--- config.mk ---
export PLATFORM = ihp-sg13g2
export DESIGN_NAME = read_ptr_empty_logic
export DESIGN_NICKNAME = d
export VERILOG_FILES = /design/src/rtl/fifo_pkg.sv /design/src/rtl/sync_2ff.sv /design/src/rtl/read_ptr_empty_logic.sv
export SDC_FILE = /design/constraint.sdc
export NUM_CORES = 1
export LEC_CHECK = 0
export ABC_AREA = 1
export ABC_CLOCK_PERIOD_IN_PS = 1250
export BUFFER_PORTS_ARGS = -buffer_cell sg13g2_buf_2
export CAP_MARGIN = 30
export CORE_AREA = 22 22 85 88
export DETAILED_ROUTE_END_ITERATION = 8
export DIE_AREA = 0 0 107 110
export PLACE_DENSITY = 0.65
export SETUP_SLACK_MARGIN = 0.15
export SLEW_MARGIN = 15
export SYNTH_ARGS = -nofsm -noshare
export SYNTH_HDL_FRONTEND = slang
export SYNTH_SLANG_ARGS = --single-unit
--- constraint.sdc ---
create_clock -name rclk -period 1.25 [get_ports rclk]
set_input_delay 0.1875 -clock rclk [delete_from_list [all_inputs] [get_ports rclk]]
set_output_delay 0.1875 -clock rclk [all_outputs]
set_load 0.005 [all_outputs]
--- src/rtl/fifo_pkg.sv ---
// rtl/fifo_pkg.sv - shared async FIFO constants and gray/binary conversions
package fifo_pkg;

    localparam int ADDRESS = 2;
    localparam int PTR_W   = ADDRESS + 1;
    localparam int DEPTH   = 2 ** ADDRESS;

    function automatic logic [31:0] bin2gray(input logic [31:0] b);
        return b ^ (b >> 1);
    endfunction

    // Zero-extended input keeps the MSB-down prefix valid for any narrower pointer.
    function automatic logic [31:0] gray2bin(input logic [31:0] g);
        logic [31:0] b;
        b[31] = g[31];
        for (int i = 30; i >= 0; i--) begin
            b[i] = b[i+1] ^ g[i];
        end
        return b;
    endfunction

endpackage

--- src/rtl/sync_2ff.sv ---
// rtl/sync_2ff.sv - width-N two-flop synchronizer with synchronous reset
module sync_2ff #(
    parameter int N = 1
) (
    input  logic         clk,
    input  logic         reset,
    input  logic [N-1:0] d,
    output logic [N-1:0] q
);

    logic [N-1:0] q1;

    always_ff @(posedge clk) begin
        if (reset) begin
            q1 <= '0;
            q  <= '0;
        end else begin
            q1 <= d;
            q  <= q1;
        end
    end

endmodule

--- src/rtl/read_ptr_empty_logic.sv ---
// rtl/read_ptr_empty_logic.sv - async FIFO read pointer, empty/almost-empty, level and underflow
module read_ptr_empty_logic
    import fifo_pkg::*;
#(
    parameter int address   = ADDRESS,
    parameter int AE_THRESH = 1
) (
    input  logic             rclk,
    input  logic             rreset,
    input  logic             ren,
    input  logic [address:0] wptr_gray,
    output logic [address:0] read_ptr,
    output logic [address:0] rptr_gray,
    output logic [address-1:0] raddr,
    output logic             empty,
    output logic             almost_empty,
    output logic [address:0] level,
    output logic             rvalid,
    output logic             underflow
);

    localparam int PW = address + 1;
    localparam logic [PW-1:0] AE_T = PW'(AE_THRESH);

    logic [PW-1:0] wq2;
    logic [PW-1:0] wbin;
    logic [PW-1:0] rbin_next;
    logic [PW-1:0] rgray_next;
    logic [PW-1:0] level_next;
    logic          rd_ok;

    sync_2ff #(.N(PW)) u_wptr_sync (
        .clk   (rclk),
        .reset (rreset),
        .d     (wptr_gray),
        .q     (wq2)
    );

    always_comb begin
        rd_ok      = ren & ~empty;
        rbin_next  = read_ptr + PW'(rd_ok);
        rgray_next = PW'(bin2gray(32'(rbin_next)));
        wbin       = PW'(gray2bin(32'(wq2)));
        level_next = wbin - rbin_next;
    end

    // Empty is judged against the pointer after this edge's read, so the last read flags empty at once.
    always_ff @(posedge rclk) begin
        if (rreset) begin
            read_ptr     <= '0;
            rptr_gray    <= '0;
            empty        <= 1'b1;
            almost_empty <= 1'b1;
            level        <= '0;
            rvalid       <= 1'b0;
            underflow    <= 1'b0;
        end else begin
            read_ptr     <= rbin_next;
            rptr_gray    <= rgray_next;
            empty        <= (rgray_next == wq2);
            almost_empty <= (level_next <= AE_T);
            level        <= level_next;
            rvalid       <= rd_ok;
            underflow    <= underflow | (ren & empty);
        end
    end

    assign raddr = read_ptr[address-1:0];

endmodule

--- ihp-sg13g2_excerpts/config.mk ---
# From ihp-sg13g2/config.mk (excerpt)
# A value set with ?= is a default, which the design's own settings replace.
export DONT_USE_CELLS += \
sg13g2_lgcp_1 \
sg13g2_sighold \
sg13g2_slgcp_1 \
sg13g2_dfrbp_2
export IO_PLACER_V ?= Metal2
export IO_PLACER_H ?= Metal3
export MIN_ROUTING_LAYER    ?= Metal2
export MAX_ROUTING_LAYER    ?= Metal5
--- ihp-sg13g2_excerpts/tech.lef ---
# From ihp-sg13g2/lef/sg13g2_tech.lef (excerpt)
LAYER Metal2
  TYPE ROUTING ;
  DIRECTION VERTICAL ;
  PITCH 0.48 ;
  WIDTH 0.20 ;
END Metal2
LAYER Metal3
  TYPE ROUTING ;
  DIRECTION HORIZONTAL ;
  PITCH 0.42 ;
  WIDTH 0.20 ;
END Metal3
LAYER Metal4
  TYPE ROUTING ;
  DIRECTION VERTICAL ;
  PITCH 0.48 ;
  WIDTH 0.20 ;
END Metal4
LAYER Metal5
  TYPE ROUTING ;
  DIRECTION HORIZONTAL ;
  PITCH 0.42 ;
  WIDTH 0.20 ;
END Metal5
# From ihp-sg13g2/lef/sg13g2_stdcell.lef (excerpt)
SITE CoreSite
  CLASS CORE ;
  SIZE 0.48 BY 3.78 ;
END CoreSite
--- ihp-sg13g2_excerpts/setRC.tcl ---
# From ihp-sg13g2/setRC.tcl (excerpt)
# kohm/um and pF/um, for estimates until the routed wires are extracted.
set_layer_rc -layer Metal2 -resistance 2.53519E-03 -capacitance 1.69121E-04
set_layer_rc -layer Metal3 -resistance 1.54329E-03 -capacitance 1.82832E-04
set_layer_rc -layer Metal4 -resistance 6.31424E-04 -capacitance 1.66454E-04
set_layer_rc -layer Metal5 -resistance 6.84051E-04 -capacitance 8.57431E-05
set_wire_rc -signal -resistance 2.07259E-03 -capacitance 1.73072E-04
set_wire_rc -clock -resistance 2.48603E-03 -capacitance 1.44812E-04
--- ihp-sg13g2_excerpts/cells.lib ---
/* Parts of the Liberty data used for synthesis and timing (excerpt, values as in the source). It
   holds, for a selection of cell families, the type with the most instances after synthesis of the
   first run. Some cells of the worst setup path after layout of the first run are included. Some of
   that path's arcs have their delay table, with only the index points near the path's slews and
   loads. Where several tables fit an arc's edges, the slowest sets its delay; tables that set no
   delay on this path are left out. Further tables are examples, with their first few index points
   only. Everything else is left out. */
/* ihp-sg13g2/lib/sg13g2_stdcell_typ_1p20V_25C.lib */
library (sg13g2_stdcell_typ_1p20V_25C) {
  delay_model : table_lookup;
  capacitive_load_unit (1,pf);
  leakage_power_unit : "1pW";
  time_unit : "1ns";
  voltage_unit : "1V";
  nom_temperature : 25;
  nom_voltage : 1.2;
  operating_conditions (sg13g2_stdcell_typ_1p20V_25C) {
    process : 1;
    temperature : 25;
    voltage : 1.2;
  }
  lu_table_template (TIMING_DELAY_7x7ds1) {
    variable_1 : input_net_transition;
    variable_2 : total_output_net_capacitance;
  }
  power_lut_template (passive_POWER_7x1ds1) {
    variable_1 : input_transition_time;
  }
  cell (sg13g2_dfrbpq_1) {
    area : 48.9888;
    cell_leakage_power : 510.516;
    pin (Q) {
      direction : "output";
      function : "IQ";
      timing () {
        related_pin : "CLK";
        timing_sense : non_unate;
        timing_type : rising_edge;
        cell_rise (TIMING_DELAY_7x7ds1) {
          index_1 ("0.0186, 0.0966");
          index_2 ("0.001, 0.0234, 0.039");
          values ( \
            "0.156312, 0.221556, 0.264872", \
            "0.193883, 0.259702, 0.303134" \
          );
        }
      }
    }
    pin (CLK) {
      direction : "input";
      capacitance : 0.00276968;
      internal_power () {
        rise_power (passive_POWER_7x1ds1) {
          index_1 ("0.0186, 0.0966");
          values ( \
            "0.0110468, 0.0106605" \
          );
        }
      }
    }
    pin (D) {
      direction : "input";
      capacitance : 0.00141962;
    }
    pin (RESET_B) {
      direction : "input";
      capacitance : 0.00508666;
    }
    ff (IQ,IQN) {
      clear : "RESET_B'";
      clocked_on : "CLK";
      next_state : "D";
    }
  }
  cell (sg13g2_inv_1) {
    area : 5.4432;
    cell_leakage_power : 63.0032;
    pin (Y) {
      direction : "output";
      function : "!(A)";
      timing () {
        related_pin : "A";
        timing_sense : negative_unate;
        timing_type : combinational;
        cell_rise (TIMING_DELAY_7x7ds1) {
          index_1 ("0.0966, 0.174, 0.3294");
          index_2 ("0.001, 0.0234, 0.039");
          values ( \
            "0.0398334, 0.127379, 0.172342", \
            "0.0494593, 0.16103, 0.211237", \
            "0.06145, 0.213087, 0.276414" \
          );
        }
      }
    }
    pin (A) {
      direction : "input";
      capacitance : 0.00286745;
    }
  }
  cell (sg13g2_nand2_1) {
    area : 7.2576;
    cell_leakage_power : 81.2456;
    pin (Y) {
      direction : "output";
      function : "!(A*B)";
    }
    pin (A) {
      direction : "input";
      capacitance : 0.00288593;
    }
    pin (B) {
      direction : "input";
      capacitance : 0.00297812;
    }
  }
  cell (sg13g2_nand3_1) {
    area : 9.072;
    pin (Y) {
      direction : "output";
      function : "!(A*B*C)";
      timing () {
        related_pin : "B";
        timing_sense : negative_unate;
        timing_type : combinational;
        cell_fall (TIMING_DELAY_7x7ds1) {
          index_1 ("0.0186, 0.0966, 0.174");
          index_2 ("0.001, 0.0234");
          values ( \
            "0.0533148, 0.188643", \
            "0.0793009, 0.223065", \
            "0.0964369, 0.254611" \
          );
        }
      }
    }
    pin (A) {
      direction : "input";
      capacitance : 0.00287977;
    }
    pin (B) {
      direction : "input";
      capacitance : 0.00300949;
    }
    pin (C) {
      direction : "input";
      capacitance : 0.00297917;
    }
  }
  cell (sg13g2_nor2_1) {
    area : 7.2576;
    cell_leakage_power : 82.9235;
    pin (Y) {
      direction : "output";
      function : "!(A+B)";
    }
    pin (A) {
      direction : "input";
      capacitance : 0.00304068;
    }
    pin (B) {
      direction : "input";
      capacitance : 0.00291906;
    }
  }
  cell (sg13g2_nor2b_1) {
    area : 9.072;
    pin (Y) {
      direction : "output";
      function : "!(A+!B_N)";
      timing () {
        related_pin : "B_N";
        timing_sense : positive_unate;
        timing_type : combinational;
        cell_fall (TIMING_DELAY_7x7ds1) {
          index_1 ("0.0186, 0.0966, 0.174");
          index_2 ("0.001, 0.0234");
          values ( \
            "0.0589287, 0.112919", \
            "0.0923238, 0.147495", \
            "0.113054, 0.169206" \
          );
        }
      }
    }
    pin (A) {
      direction : "input";
      capacitance : 0.00292348;
    }
    pin (B_N) {
      direction : "input";
      capacitance : 0.00226593;
    }
  }
  cell (sg13g2_xnor2_1) {
    area : 14.5152;
    pin (Y) {
      direction : "output";
      function : "!(A^B)";
      timing () {
        related_pin : "A";
        timing_sense : positive_unate;
        timing_type : combinational;
        when : "B";
        cell_rise (TIMING_DELAY_7x7ds1) {
          index_1 ("0.0186, 0.0966, 0.174");
          index_2 ("0.001, 0.0234");
          values ( \
            "0.0729248, 0.140903", \
            "0.10391, 0.172873", \
            "0.125105, 0.195179" \
          );
        }
      }
    }
    pin (A) {
      direction : "input";
      capacitance : 0.00562179;
    }
    pin (B) {
      direction : "input";
      capacitance : 0.00508831;
    }
  }
}
The excerpt's cells in the synthesized netlist of the first run
{"cell_type": "nand2_1", "n": 19, "total_area_um2": 137.9}
{"cell_type": "dfrbpq_1", "n": 18, "total_area_um2": 881.8}
{"cell_type": "inv_1", "n": 10, "total_area_um2": 54.4}
{"cell_type": "nand3_1", "n": 9, "total_area_um2": 81.6}
{"cell_type": "nor2_1", "n": 9, "total_area_um2": 65.3}
{"cell_type": "nor2b_1", "n": 7, "total_area_um2": 63.5}
{"cell_type": "xnor2_1", "n": 6, "total_area_um2": 87.1}
{"cell_type": "other types (9)", "n": 19, "total_area_um2": 179.6}
{"cell_type": "all cells", "n": 97, "total_area_um2": 1551.3}

Slew, load and delay along the final worst setup path of the first run
Extracted parasitics: loads include the wires, and delays are computed at the effective capacitance, not at the whole load.
{"block": "layout_launch", "kind": "register to register", "launch_clock_arrival_ns": 0.1886}
{"cell_type": "dfrbpq_1", "arc": "CLK -> Q", "edge_in_out": "rise -> rise", "input_wire_delay_ns": 0.0000, "input_transition_ns": 0.0527, "load_pF": 0.0288, "arc_delay_ns": 0.2530, "out_arrival_ns": 0.4416}
{"cell_type": "xnor2_1", "arc": "A -> Y", "edge_in_out": "rise -> fall", "input_wire_delay_ns": 0.0004, "input_transition_ns": 0.1226, "load_pF": 0.0161, "arc_delay_ns": 0.1561, "out_arrival_ns": 0.5982}
{"cell_type": "nand2_1", "arc": "A -> Y", "edge_in_out": "fall -> rise", "input_wire_delay_ns": 0.0001, "input_transition_ns": 0.1168, "load_pF": 0.0072, "arc_delay_ns": 0.0720, "out_arrival_ns": 0.6703}
{"cell_type": "nand3_1", "arc": "B -> Y", "edge_in_out": "rise -> fall", "input_wire_delay_ns": 0.0000, "input_transition_ns": 0.0556, "load_pF": 0.0142, "arc_delay_ns": 0.1474, "out_arrival_ns": 0.8177}
{"cell_type": "inv_1", "arc": "A -> Y", "edge_in_out": "fall -> rise", "input_wire_delay_ns": 0.0001, "input_transition_ns": 0.1474, "load_pF": 0.0066, "arc_delay_ns": 0.0720, "out_arrival_ns": 0.8898}
{"cell_type": "xnor2_1", "arc": "A -> Y", "edge_in_out": "rise -> rise", "input_wire_delay_ns": 0.0001, "input_transition_ns": 0.0560, "load_pF": 0.0036, "arc_delay_ns": 0.0958, "out_arrival_ns": 0.9857}
{"cell_type": "nand2_1", "arc": "A -> Y", "edge_in_out": "rise -> fall", "input_wire_delay_ns": 0.0000, "input_transition_ns": 0.0730, "load_pF": 0.0072, "arc_delay_ns": 0.0756, "out_arrival_ns": 1.0614}
{"cell_type": "nor2b_1", "arc": "B_N -> Y", "edge_in_out": "fall -> fall", "input_wire_delay_ns": 0.0000, "input_transition_ns": 0.0595, "load_pF": 0.0032, "arc_delay_ns": 0.0817, "out_arrival_ns": 1.1431}
{"block": "layout_path_end", "arrival_ns": 1.1432, "required_ns": 1.3407, "slack_ns": 0.1976}

==> results of run 1 <==
## registers in the layout, summed over array words and instances, names as in the netlist
register,cells
level,3
almost_empty,1
rptr_gray,2
underflow,1
u_wptr_sync.q,3
empty,1
rvalid,1
u_wptr_sync.q1,3
read_ptr,3
## critical path, delay by kind of cell (launching register included)
kind | cells | cell delay [ps]
xor+xnor | 2 | 260
flops | 1 | 250
buf+inv | 1 | 70
simple gates | 4 | 380
## per-layer routing
metal | GRT usage, % | part of all wire, % | vias up
Metal1 | - | - | 403
Metal2 | 9.60 | 55 | 289
Metal3 | 5.06 | 38 | 33
Metal4 | 0.163 | 6.8 | 2
Metal5 | 0 | 0.036 | -
## power by group through the flow
stage	combinational [mW]	clock (mW)	sequential (mW)
global route	0.177	0.254	0.847
detailed placement	0.135	0	0.857
global placement	0.131	0	0.856
floorplan	0.0789	0	0.856
finish	0.158	0.215	0.847
CTS	0.140	0.225	0.844
## what timing repair did
| action | in CTS | in global routing |
|---|---|---|
| endpoints found under the hold margin | 0 | 0 |
| pin swaps | 1 | 7 |
| gates resized for setup | 0 | 13 |
| setup endpoints to repair | 1 | 5 |
| hold buffers | 0 | 0 |
| setup buffers | 2 | 11 |
## cell type report
class                   count  area (µm²)
flip-flops and latches     18         885
fillers                   241        2000
multi-input cells          63         606
repair buffers             35         299
tie cells                  18         131
clock buffers               5        45.4
clock inverters             2        10.9
inverters                  11        67.1
## cell usage after synthesis (2+ instances only)
cell and n:
a21oi_1 5, buf_1 4, nor2_2 2, nor2b_1 7, nand2_1 19, dfrbpq_1 18, xnor2_1 6, inv_1 10
nand2_2 3, nor2_1 9, nand3_1 9
## worst paths after layout
check,endpoint,slack (ps),depth (start not counted)
hold / removal,u_wptr_sync.q1[1]$_SDFF_PP0_,130,2
setup / recovery,almost_empty$_SDFF_PP1_,200,7
setup reg to reg,almost_empty$_SDFF_PP1_,200,7
hold reg to reg,u_wptr_sync.q[0]$_SDFF_PP0_,260,1
## cell families (layout without fill, tap and decap cells)
logic type	count (synthesis)	after routing	share of synthesized area, %
compound gates	6	6	3.74
xor+xnor	6	6	5.61
buf+inv	15	53	6.08
flops	18	18	56.8
other cells	1	18	0.468
simple gates	51	51	27.3
==> impl_metrics.py, run 1 <==
metrics = {
    "global_routing": {
        "overflow": 0,
        "gr-usage-all-layers_pct": 3.58,
        "grt_max_degree": 8,
        "antenna_found_initial": 0,
        "grt_pass1_vias": 665,
        "grt_first_pass_wirelength_um": 4210,
    },
    "routing": {
        "final_antenna_net_count": 0,
        "drc_errors": 0,
        "wl_metal4_um": 189,
        "vias": 727,
        "wl_per_cell_um": 18.2,
        "metal2_length_um": 1530,
        "drtPass1Iterations": 4,
        "wl_metal3_um": 1050,
        "wl_um": 2770,
        "via_per_inst": 4.78,
        "drt-initial-drc-count": 65,
    },
    "status": {
        "status": "completed",
    },
    "cells_and_area": {
        "utilization_pct": 50.6,
        "final_common_cell": "buf_2",
        "final_cells": 152,
        "stdcell_area_um2": 2040,
        "area_growth_pct": 31.8,
        "layout.nets": 158,
        "antenna_cells": 0,
        "final_cell_mix": "26 x buf_2, 18 x tiehi, 16 x dfrbpq_1",
        "drive_gt1_share_pct": 30.3,
    },
    "timing": {
        "setup_viol": 0,
        "drv_fanout": 0,
        "tightest_slew_ps": 166,
        "period_needed_ps": 1050,
        "hold_violations": 0,
        "clock_skew_ps": 6.18,
        "rsz0062_at_grt": "yes",
        "holdWs_ps": 135,
        "slew_viol_final": 0,
        "fmax_mhz": 950,
        "fin_setup_tns_ps": 0,
        "slew_headroom_pct": 93.4,
        "period_share_pct": 84.2,
        "setup_ws_ps": 198,
    },
    "logic_synthesis": {
        "postSynthCellCount": 97,
        "synth_top_area_cell": "dfrbpq_1",
        "ys_ff_latch": 18,
        "yosysWarnings": 1,
        "synth_area_um2": 1550,
        "netlist.area_leader.share_pct": 56.8,
        "syn_avg_cell_area_um2": 16.0,
        "yosysSeqAreaShare_pct": 56.8,
        "synth_area_leaders": "dfrbpq_1 57%, nand2_1 8.9%, xnor2_1 5.6%, nand3_1 5.3%, nor2_1 4.2%",
        "synth_flop_cell": "dfrbpq_1",
        "synth_cell_types": 16,
    },
    "placed_design": {
        "placed_area_um2": 1840,
        "dp_hpwl_um": 2010,
        "port_buffers": 20,
        "gp_congestion": 0.474,
        "dpl_worst_slack_ps": 86.1,
        "dp_cells": 132,
    },
    "critical_path": {
        "path_max_fanout": 5,
        "cp_slowest_cell": "dfrbpq_1",
        "r2r-start": "u_wptr_sync.q[2]$_SDFF_PP0_",
        "slowest_delay_ps": 250,
        "cp_cell_sequence": "xnor2_1 -> nand2_1 -> nand3_1 -> inv_1 -> xnor2_1 -> nand2_1 -> nor2b_1",
        "path_class": "reg2reg",
        "crit_arrival_ps": 1140,
        "endpoint_kind": "flip-flop",
        "cp.required_ps": 1340,
        "worst_setup_path_start_kind": "flip-flop",
        "startpoint": "u_wptr_sync.q[2]$_SDFF_PP0_",
    },
    "clock_tree": {
        "clk_pin_slew_worst_paths_ps": 60,
        "cts_buffer_depth": 2,
        "cts_buffers": 5,
        "cts-root-buf": "buf_2",
        "tritoncts": "built",
        "insertion_delay_ps": 190,
        "cts_max_level": 2,
        "clock_sinks": 18,
    },
    "power_and_ir_drop": {
        "static-leakage-power_nw": 134,
        "clkPwrFrac_pct": 17.6,
        "sw_frac_of_total_pct": 18.7,
        "seq_power_share_pct": 69.4,
        "peakVddDrop_uv": 3240,
        "power.switching_uw": 228,
        "p_int_uw": 991,
        "comb_power_share_pct": 12.9,
        "powerDensity_nw_per_um2": 596,
        "total_power_mw": 1.22,
    },
    "die": {
        "die_h_um": 110,
        "design.portCount": 21,
        "rows": 17,
        "core-area_um2": 4040,
        "taps": 0,
        "initial_core_util_pct": 38.4,
        "die_w_um": 107,
        "die-area_um2": 11800,
    },
    "hold_path": {
        "hp-class": "in2reg",
        "worstHoldStart": "wptr_gray[1]",
    },
    "run": {
        "cap_violations": 0,
    },
}
No activity file was read; power rests on OpenSTA's default activity.
==> run 2: changes to the inputs <==
--- a/config.mk
+++ b/config.mk
@@ -5,14 +5,14 @@
 export SDC_FILE = /design/constraint.sdc
 export NUM_CORES = 1
 export LEC_CHECK = 0
-export ABC_AREA = 1
-export ABC_CLOCK_PERIOD_IN_PS = 1250
+export ABC_AREA = 0
+export ABC_CLOCK_PERIOD_IN_PS = 860
 export BUFFER_PORTS_ARGS = -buffer_cell sg13g2_buf_2
 export CAP_MARGIN = 30
 export CORE_AREA = 22 22 85 88
 export DETAILED_ROUTE_END_ITERATION = 8
 export DIE_AREA = 0 0 107 110
-export PLACE_DENSITY = 0.65
+export PLACE_DENSITY = 0.67
 export SETUP_SLACK_MARGIN = 0.15
 export SLEW_MARGIN = 15
 export SYNTH_ARGS = -nofsm -noshare
==> constraint.sdc (replaced) <==
create_clock -name rclk -period 0.86 [get_ports rclk]
set_input_delay 0.129 -clock rclk [delete_from_list [all_inputs] [get_ports rclk]]
set_output_delay 0.129 -clock rclk [all_outputs]
set_load 0.005 [all_outputs]
==> run 2 against run 1 <==
  * The flow now finishes with violations (setup timing)
  * First-iteration DRC count is 11% higher
  * Critical path type unchanged
  * Worst setup slack worse by 380 ps
  * Count of clock-buffer cells in the layout is 1 higher
  * Clock skew is 1.4 ps higher
  * Die area stayed put
==> impl_metrics.py, run 2 <==
metrics = {
    "status": {
        "status": "finished with violations",
        "violations": "setup timing",
    },
    "timing": {
        "drv_fanout": 0,
        "period_needed_ps": 1040,
        "fmax_mhz": 960,
        "holdWs_ps": 78.3,
        "slew_headroom_pct": 92.4,
        "period_share_pct": 121,
        "hold_violations": 0,
        "fin_setup_tns_ps": -1120,
        "tightest_slew_ps": 190,
        "clock_skew_ps": 7.55,
        "setup_viol": 9,
        "slew_viol_final": 0,
        "setup_ws_ps": -182,
        "rsz0062_at_grt": "yes",
    },
    "global_routing": {
        "overflow": 0,
        "gr-usage-all-layers_pct": 3.44,
        "grt_first_pass_wirelength_um": 4190,
        "grt_max_degree": 8,
        "grt_pass1_vias": 702,
        "antenna_found_initial": 0,
    },
    "clock_tree": {
        "cts-root-buf": "buf_2",
        "cts_buffer_depth": 2,
        "cts_max_level": 2,
        "cts.hold.buffers_added": 0,
        "tritoncts": "built",
        "insertion_delay_ps": 190,
        "clock_sinks": 18,
        "cts_buffers": 5,
        "clk_pin_slew_worst_paths_ps": 60,
    },
    "die": {
        "rows": 17,
        "die-area_um2": 11800,
        "die_h_um": 110,
        "initial_core_util_pct": 37.3,
        "design.portCount": 21,
        "core-area_um2": 4040,
        "taps": 0,
        "die_w_um": 107,
    },
    "routing": {
        "vias": 733,
        "drc_errors": 0,
        "wl_um": 2880,
        "drtPass1Iterations": 4,
        "wl_metal4_um": 124,
        "final_antenna_net_count": 0,
        "wl_per_cell_um": 18.7,
        "metal2_length_um": 1660,
        "drt-initial-drc-count": 72,
        "wl_metal3_um": 1090,
        "via_per_inst": 4.76,
    },
    "critical_path": {
        "path_max_fanout": 4,
        "worst-r2r-setup-slack_ps": -180,
        "path_class": "reg2reg",
        "endpoint_kind": "flip-flop",
        "worst_setup_path_start_kind": "flip-flop",
        "cp.required_ps": 940,
        "reg2reg_depth": 7,
        "r2r-end": "empty$_SDFF_PP1_",
        "r2r-start": "read_ptr[0]$_SDFF_PP0_",
        "crit_arrival_ps": 1120,
    },
    "hold_path": {
        "hold_depth": 2,
        "hp-class": "in2reg",
        "worstHoldStart": "wptr_gray[0]",
        "hold_end": "u_wptr_sync.q1[0]$_SDFF_PP0_",
    },
    "power_and_ir_drop": {
        "static-leakage-power_nw": 127,
        "peakVddDrop_uv": 3780,
        "powerDensity_nw_per_um2": 788,
    },
    "logic_synthesis": {
        "yosysWarnings": 1,
        "ys_ff_latch": 18,
        "synth_cell_types": 23,
        "netlist.area_leader.share_pct": 58.6,
        "synth_area_leaders": "dfrbpq_1 59%, xnor2_1 7.7%, nor2b_1 4.2%, nor2_1 3.4%, and3_1 3.4%",
        "postSynthCellCount": 78,
        "synthTopCellsByCount": "18 x dfrbpq_1, 8 x xnor2_1, 7 x nor2_1, 7 x nor2b_1",
        "synth_area_um2": 1510,
        "synth_flop_cell": "dfrbpq_1",
        "yosysSeqAreaShare_pct": 58.6,
        "syn_avg_cell_area_um2": 19.3,
        "synth.most_common_cell": "dfrbpq_1",
        "synth_top_area_cell": "dfrbpq_1",
    },
    "cells_and_area": {
        "area_growth_pct": 51.1,
        "multiInputGateArea_um2": 606,
        "layout.area.seq_um2": 889,
        "drive_gt1_share_pct": 31.8,
        "stdcell_area_um2": 2280,
        "utilization_pct": 56.3,
        "final_cell_mix": "26 x buf_2, 26 x buf_1, 18 x tiehi",
        "antenna_cells": 0,
        "layout.nets": 159,
        "final_cells": 154,
        "fillers": 214,
    },
    "placed_design": {
        "port_buffers": 20,
        "placed_area_um2": 1980,
        "dp_cells": 136,
        "gp_congestion": 0.471,
        "dp_hpwl_um": 1970,
    },
    "run": {
        "cap_violations": 0,
    },
}
==> run 2: changes by cell type after synthesis, sizes merged, moves of 4 or more <==
cell and change:
nand3 -9, inv -9, nor2 -4, nand2 -20, and3 +4
==> run 2: cells by family (layout without fill, tap and decap cells) <==
| kind of cell | count (synthesis) | after routing | share of synthesized area [%] |
|---|---|---|---|
| AO/OA/AOI/OAI | 9 | 9 | 5.78 |
| XOR/XNOR | 11 | 11 | 10.6 |
| buffers and inverters | 6 | 65 | 2.65 |
| flip-flops | 18 | 18 | 58.6 |
| multiplexers | 2 | 2 | 2.53 |
| other | 1 | 18 | 0.482 |
| AND/OR/NAND/NOR | 31 | 31 | 19.4 |
==> run 2: cell type report <==
type / instances / area share [%]
Clock buffer: 6 / 2.31
Inverter: 2 / 0.478
Multi-Input combinational cell: 53 / 26.6
Clock inverter: 2 / 0.478
Sequential cell: 18 / 39.1
Tie cell: 18 / 5.74
Timing Repair Buffer: 55 / 25.3
==> run 2: metrics by stage <==
stage / setup slack [ps] / power (mW)
2_1_floorplan: -149 / 1.34
3_3_place_gp: -187 / 1.43
5_1_grt: -234 / 1.87
4_1_cts: -123 / 1.77
3_5_place_dp: -189 / 1.43
6_report: -182 / 1.79
==> run 2: what timing repair did <==
item                                    4_1_cts  5_1_grt
resized for setup                            11       12
endpoints found under the setup margin       15       16
gates cloned                                  0        0
pin swaps                                     8        2
setup buffers                                 8        2
==> run 2: power breakdown <==
group / switching, mW / internal (mW) / total [mW]
logic: 0.110 / 0.157 / 0.267
clock network: 0.183 / 0.135 / 0.318
registers: 0.0155 / 1.19 / 1.21
total: 0.308 / 1.49 / 1.79
==> run 2: routing by layer <==
layer,up-vias,part of all wire (%),GRT usage (%)
Metal1,400,-,-
Metal2,313,58,9.23
Metal3,20,38,5.00
Metal4,0,4.3,0
Metal5,-,0,0
==> run 2: worst max path at each step <==
| stage | startpoint | end | slack, ps |
|---|---|---|---|
| 2_1_floorplan | empty$_SDFF_PP1_ | almost_empty$_SDFF_PP1_ | -150 |
| 3_3_place_gp | ren | empty$_SDFF_PP1_ | -190 |
| 3_5_place_dp | ren | empty$_SDFF_PP1_ | -190 |
| 4_1_cts | read_ptr[0]$_SDFF_PP0_ | level[2]$_SDFF_PP0_ | -120 |
| 5_1_grt | read_ptr[0]$_SDFF_PP0_ | empty$_SDFF_PP1_ | -230 |
| 6_report | read_ptr[0]$_SDFF_PP0_ | empty$_SDFF_PP1_ | -180 |
==> run 2: critical path: stages (launching register included) <==
cell and delay, ps:
dfrbpq_2 210, buf_8 80, buf_8 70, buf_8 70, o21ai_1 170, a21oi_1 140, nor3_2 80, a21o_1 110
==> run 3: changes to the inputs <==
--- a/config.mk
+++ b/config.mk
@@ -13,6 +13,7 @@
 export DETAILED_ROUTE_END_ITERATION = 8
 export DIE_AREA = 0 0 107 110
 export PLACE_DENSITY = 0.67
+export RECOVER_POWER = 100
 export SETUP_SLACK_MARGIN = 0.15
 export SLEW_MARGIN = 15
 export SYNTH_ARGS = -nofsm -noshare
==> run 3 against run 2 <==
  * The run still ends with setup timing unresolved
  * Design area shrank 1.7%
  * Via count decreased by 0.14%
  * Worst setup slack gained 0.73 ps
  * Core utilization decreased by 0.94 points
  * Final cell count unchanged
  * Clock power about the same
  * Sequential share of layout area grew 0.58 points
  * Count of clock-buffer cells in the layout unchanged
  * Critical path type unchanged
  * Largest cell class unchanged
==> impl_metrics.py, run 3 (same netlist as run 2, synthesis figures left out) <==
metrics = {
    "critical_path": {
        "reg2reg_depth": 7,
        "cp_slowest_cell": "dfrbpq_2",
        "worst-r2r-setup-slack_ps": -180,
        "path_common_cell": "buf_8",
        "cp_cell_sequence": "buf_8 -> buf_8 -> buf_8 -> o21ai_1 -> a21oi_1 -> nor3_2 -> a21o_1",
        "endpoint_kind": "flip-flop",
        "path_buf_inv": 3,
        "path_max_fanout": 4,
        "cp.required_ps": 940,
        "slowest_delay_ps": 210,
        "r2r-start": "read_ptr[0]$_SDFF_PP0_",
        "worst_setup_path_start_kind": "flip-flop",
        "r2r-end": "empty$_SDFF_PP1_",
        "path_class": "reg2reg",
        "crit_family": "compound AO/OA/AOI/OAI gates",
        "crit_arrival_ps": 1120,
    },
    "timing": {
        "setup_ws_ps": -181,
        "drv_fanout": 0,
        "clock_skew_ps": 7.72,
        "setup_viol": 9,
        "tightest_slew_ps": 187,
        "rsz0062_at_grt": "yes",
        "slew_headroom_pct": 92.6,
        "period_needed_ps": 1040,
        "slew_viol_final": 0,
        "fmax_mhz": 961,
        "hold_violations": 0,
        "holdWs_ps": 77.8,
        "period_share_pct": 121,
    },
    "routing": {
        "metal2_length_um": 1630,
        "drtPass1Iterations": 4,
        "final_antenna_net_count": 0,
        "drc_errors": 0,
        "wl_per_cell_um": 18.6,
        "via_per_inst": 4.75,
        "drt-initial-drc-count": 63,
        "vias": 732,
        "wl_metal3_um": 1090,
        "wl_metal4_um": 130,
        "wl_um": 2860,
    },
    "die": {
        "die-area_um2": 11800,
        "initial_core_util_pct": 37.3,
        "taps": 0,
        "die_w_um": 107,
        "rows": 17,
        "die_h_um": 110,
        "design.portCount": 21,
        "core-area_um2": 4040,
    },
    "hold_path": {
        "hold_depth": 2,
        "worstHoldStart": "wptr_gray[0]",
        "hp-class": "in2reg",
        "hold_end": "u_wptr_sync.q1[0]$_SDFF_PP0_",
    },
    "global_routing": {
        "gr-usage-metal2_pct": 9.23,
        "antenna_found_initial": 0,
        "grt-busiest-layer": "Metal2",
        "overflow": 0,
        "grt_pass1_vias": 702,
        "use_metal3_pct": 5.00,
        "gr-usage-all-layers_pct": 3.44,
        "grt_max_degree": 8,
        "grt_use_metal4_pct": 0,
        "grt_first_pass_wirelength_um": 4190,
    },
    "placed_design": {
        "port_buffers": 20,
        "gp_congestion": 0.471,
        "dp_cells": 136,
        "dp_hpwl_um": 1970,
    },
    "run": {
        "cap_violations": 0,
    },
    "power_and_ir_drop": {
        "static-leakage-power_nw": 127,
        "total_power_mw": 1.78,
        "peakVddDrop_uv": 3770,
        "powerDensity_nw_per_um2": 797,
    },
    "cells_and_area": {
        "final_common_cell": "buf_1",
        "drive_gt1_share_pct": 23.4,
        "final_cell_mix": "38 x buf_1, 18 x tiehi, 15 x dfrbpq_1, 15 x buf_2, 8 x xnor2_1",
        "antenna_cells": 0,
        "final_cells": 154,
        "layout.nets": 159,
        "fillers": 222,
        "area_growth_pct": 48.6,
    },
    "clock_tree": {
        "cts_buffer_depth": 2,
        "insertion_delay_ps": 190,
        "cts_buffers": 5,
        "clock_sinks": 18,
        "clk_pin_slew_worst_paths_ps": 60,
        "cts-root-buf": "buf_2",
        "cts_max_level": 2,
        "tritoncts": "built",
    },
    "status": {
        "violations": "setup timing",
        "status": "finished with violations",
    },
}
## run 3: how the worst max path moves through the flow
stage / start / end / slack (ps) / depth (start not counted)
after floorplan: empty$_SDFF_PP1_ / almost_empty$_SDFF_PP1_ / -150 / 5
after global placement: ren / empty$_SDFF_PP1_ / -190 / 7
after detailed placement: ren / empty$_SDFF_PP1_ / -190 / 7
after CTS: read_ptr[0]$_SDFF_PP0_ / level[2]$_SDFF_PP0_ / -120 / 7
after global routing: read_ptr[0]$_SDFF_PP0_ / empty$_SDFF_PP1_ / -230 / 7
final: read_ptr[0]$_SDFF_PP0_ / empty$_SDFF_PP1_ / -180 / 7
## run 3: final cells by class
cell class	count	area, µm²	area share [%]
tie cells	18	131	5.84
flip-flops and latches	18	887	39.7
inverters	2	10.9	0.487
clock buffers	6	52.6	2.35
clock inverters	2	10.9	0.487
repair buffers	55	539	24.1
multi-input cells	53	606	27.1
## run 3: stage by stage
stage / setup WS [ps] / TNS [ps] / utilization (%) / cell area [µm²]
floorplan: -149 / -422 / - / 1640
global placement: -187 / -639 / 48.9 / 1980
CTS: -123 / -502 / 53.1 / 2150
finish: -181 / -1100 / 55.4 / 2240
global route: -234 / -1590 / 55.4 / 2240
detailed placement: -189 / -702 / 48.9 / 1980
## run 3: where the power goes
group	total [mW]	internal, mW	switching [mW]
registers	1.21	1.19	0.0148
clock network	0.318	0.135	0.183
logic	0.257	0.148	0.109
total	1.78	1.48	0.307
## run 3: per-layer routing
metal   part of all wire (%)  up-vias
Metal1                     -      399
Metal2                    57      313
Metal3                    38       20
Metal4                   4.6        0
Metal5                     0        -
## run 3: repair_timing
action / in CTS / in global routing
setup endpoints to repair: 15 / 16
endpoints found under the hold margin: 0 / 0
hold buffers: 0 / 0
gates resized for setup: 11 / 12
setup buffers: 8 / 2
pin swaps: 8 / 2
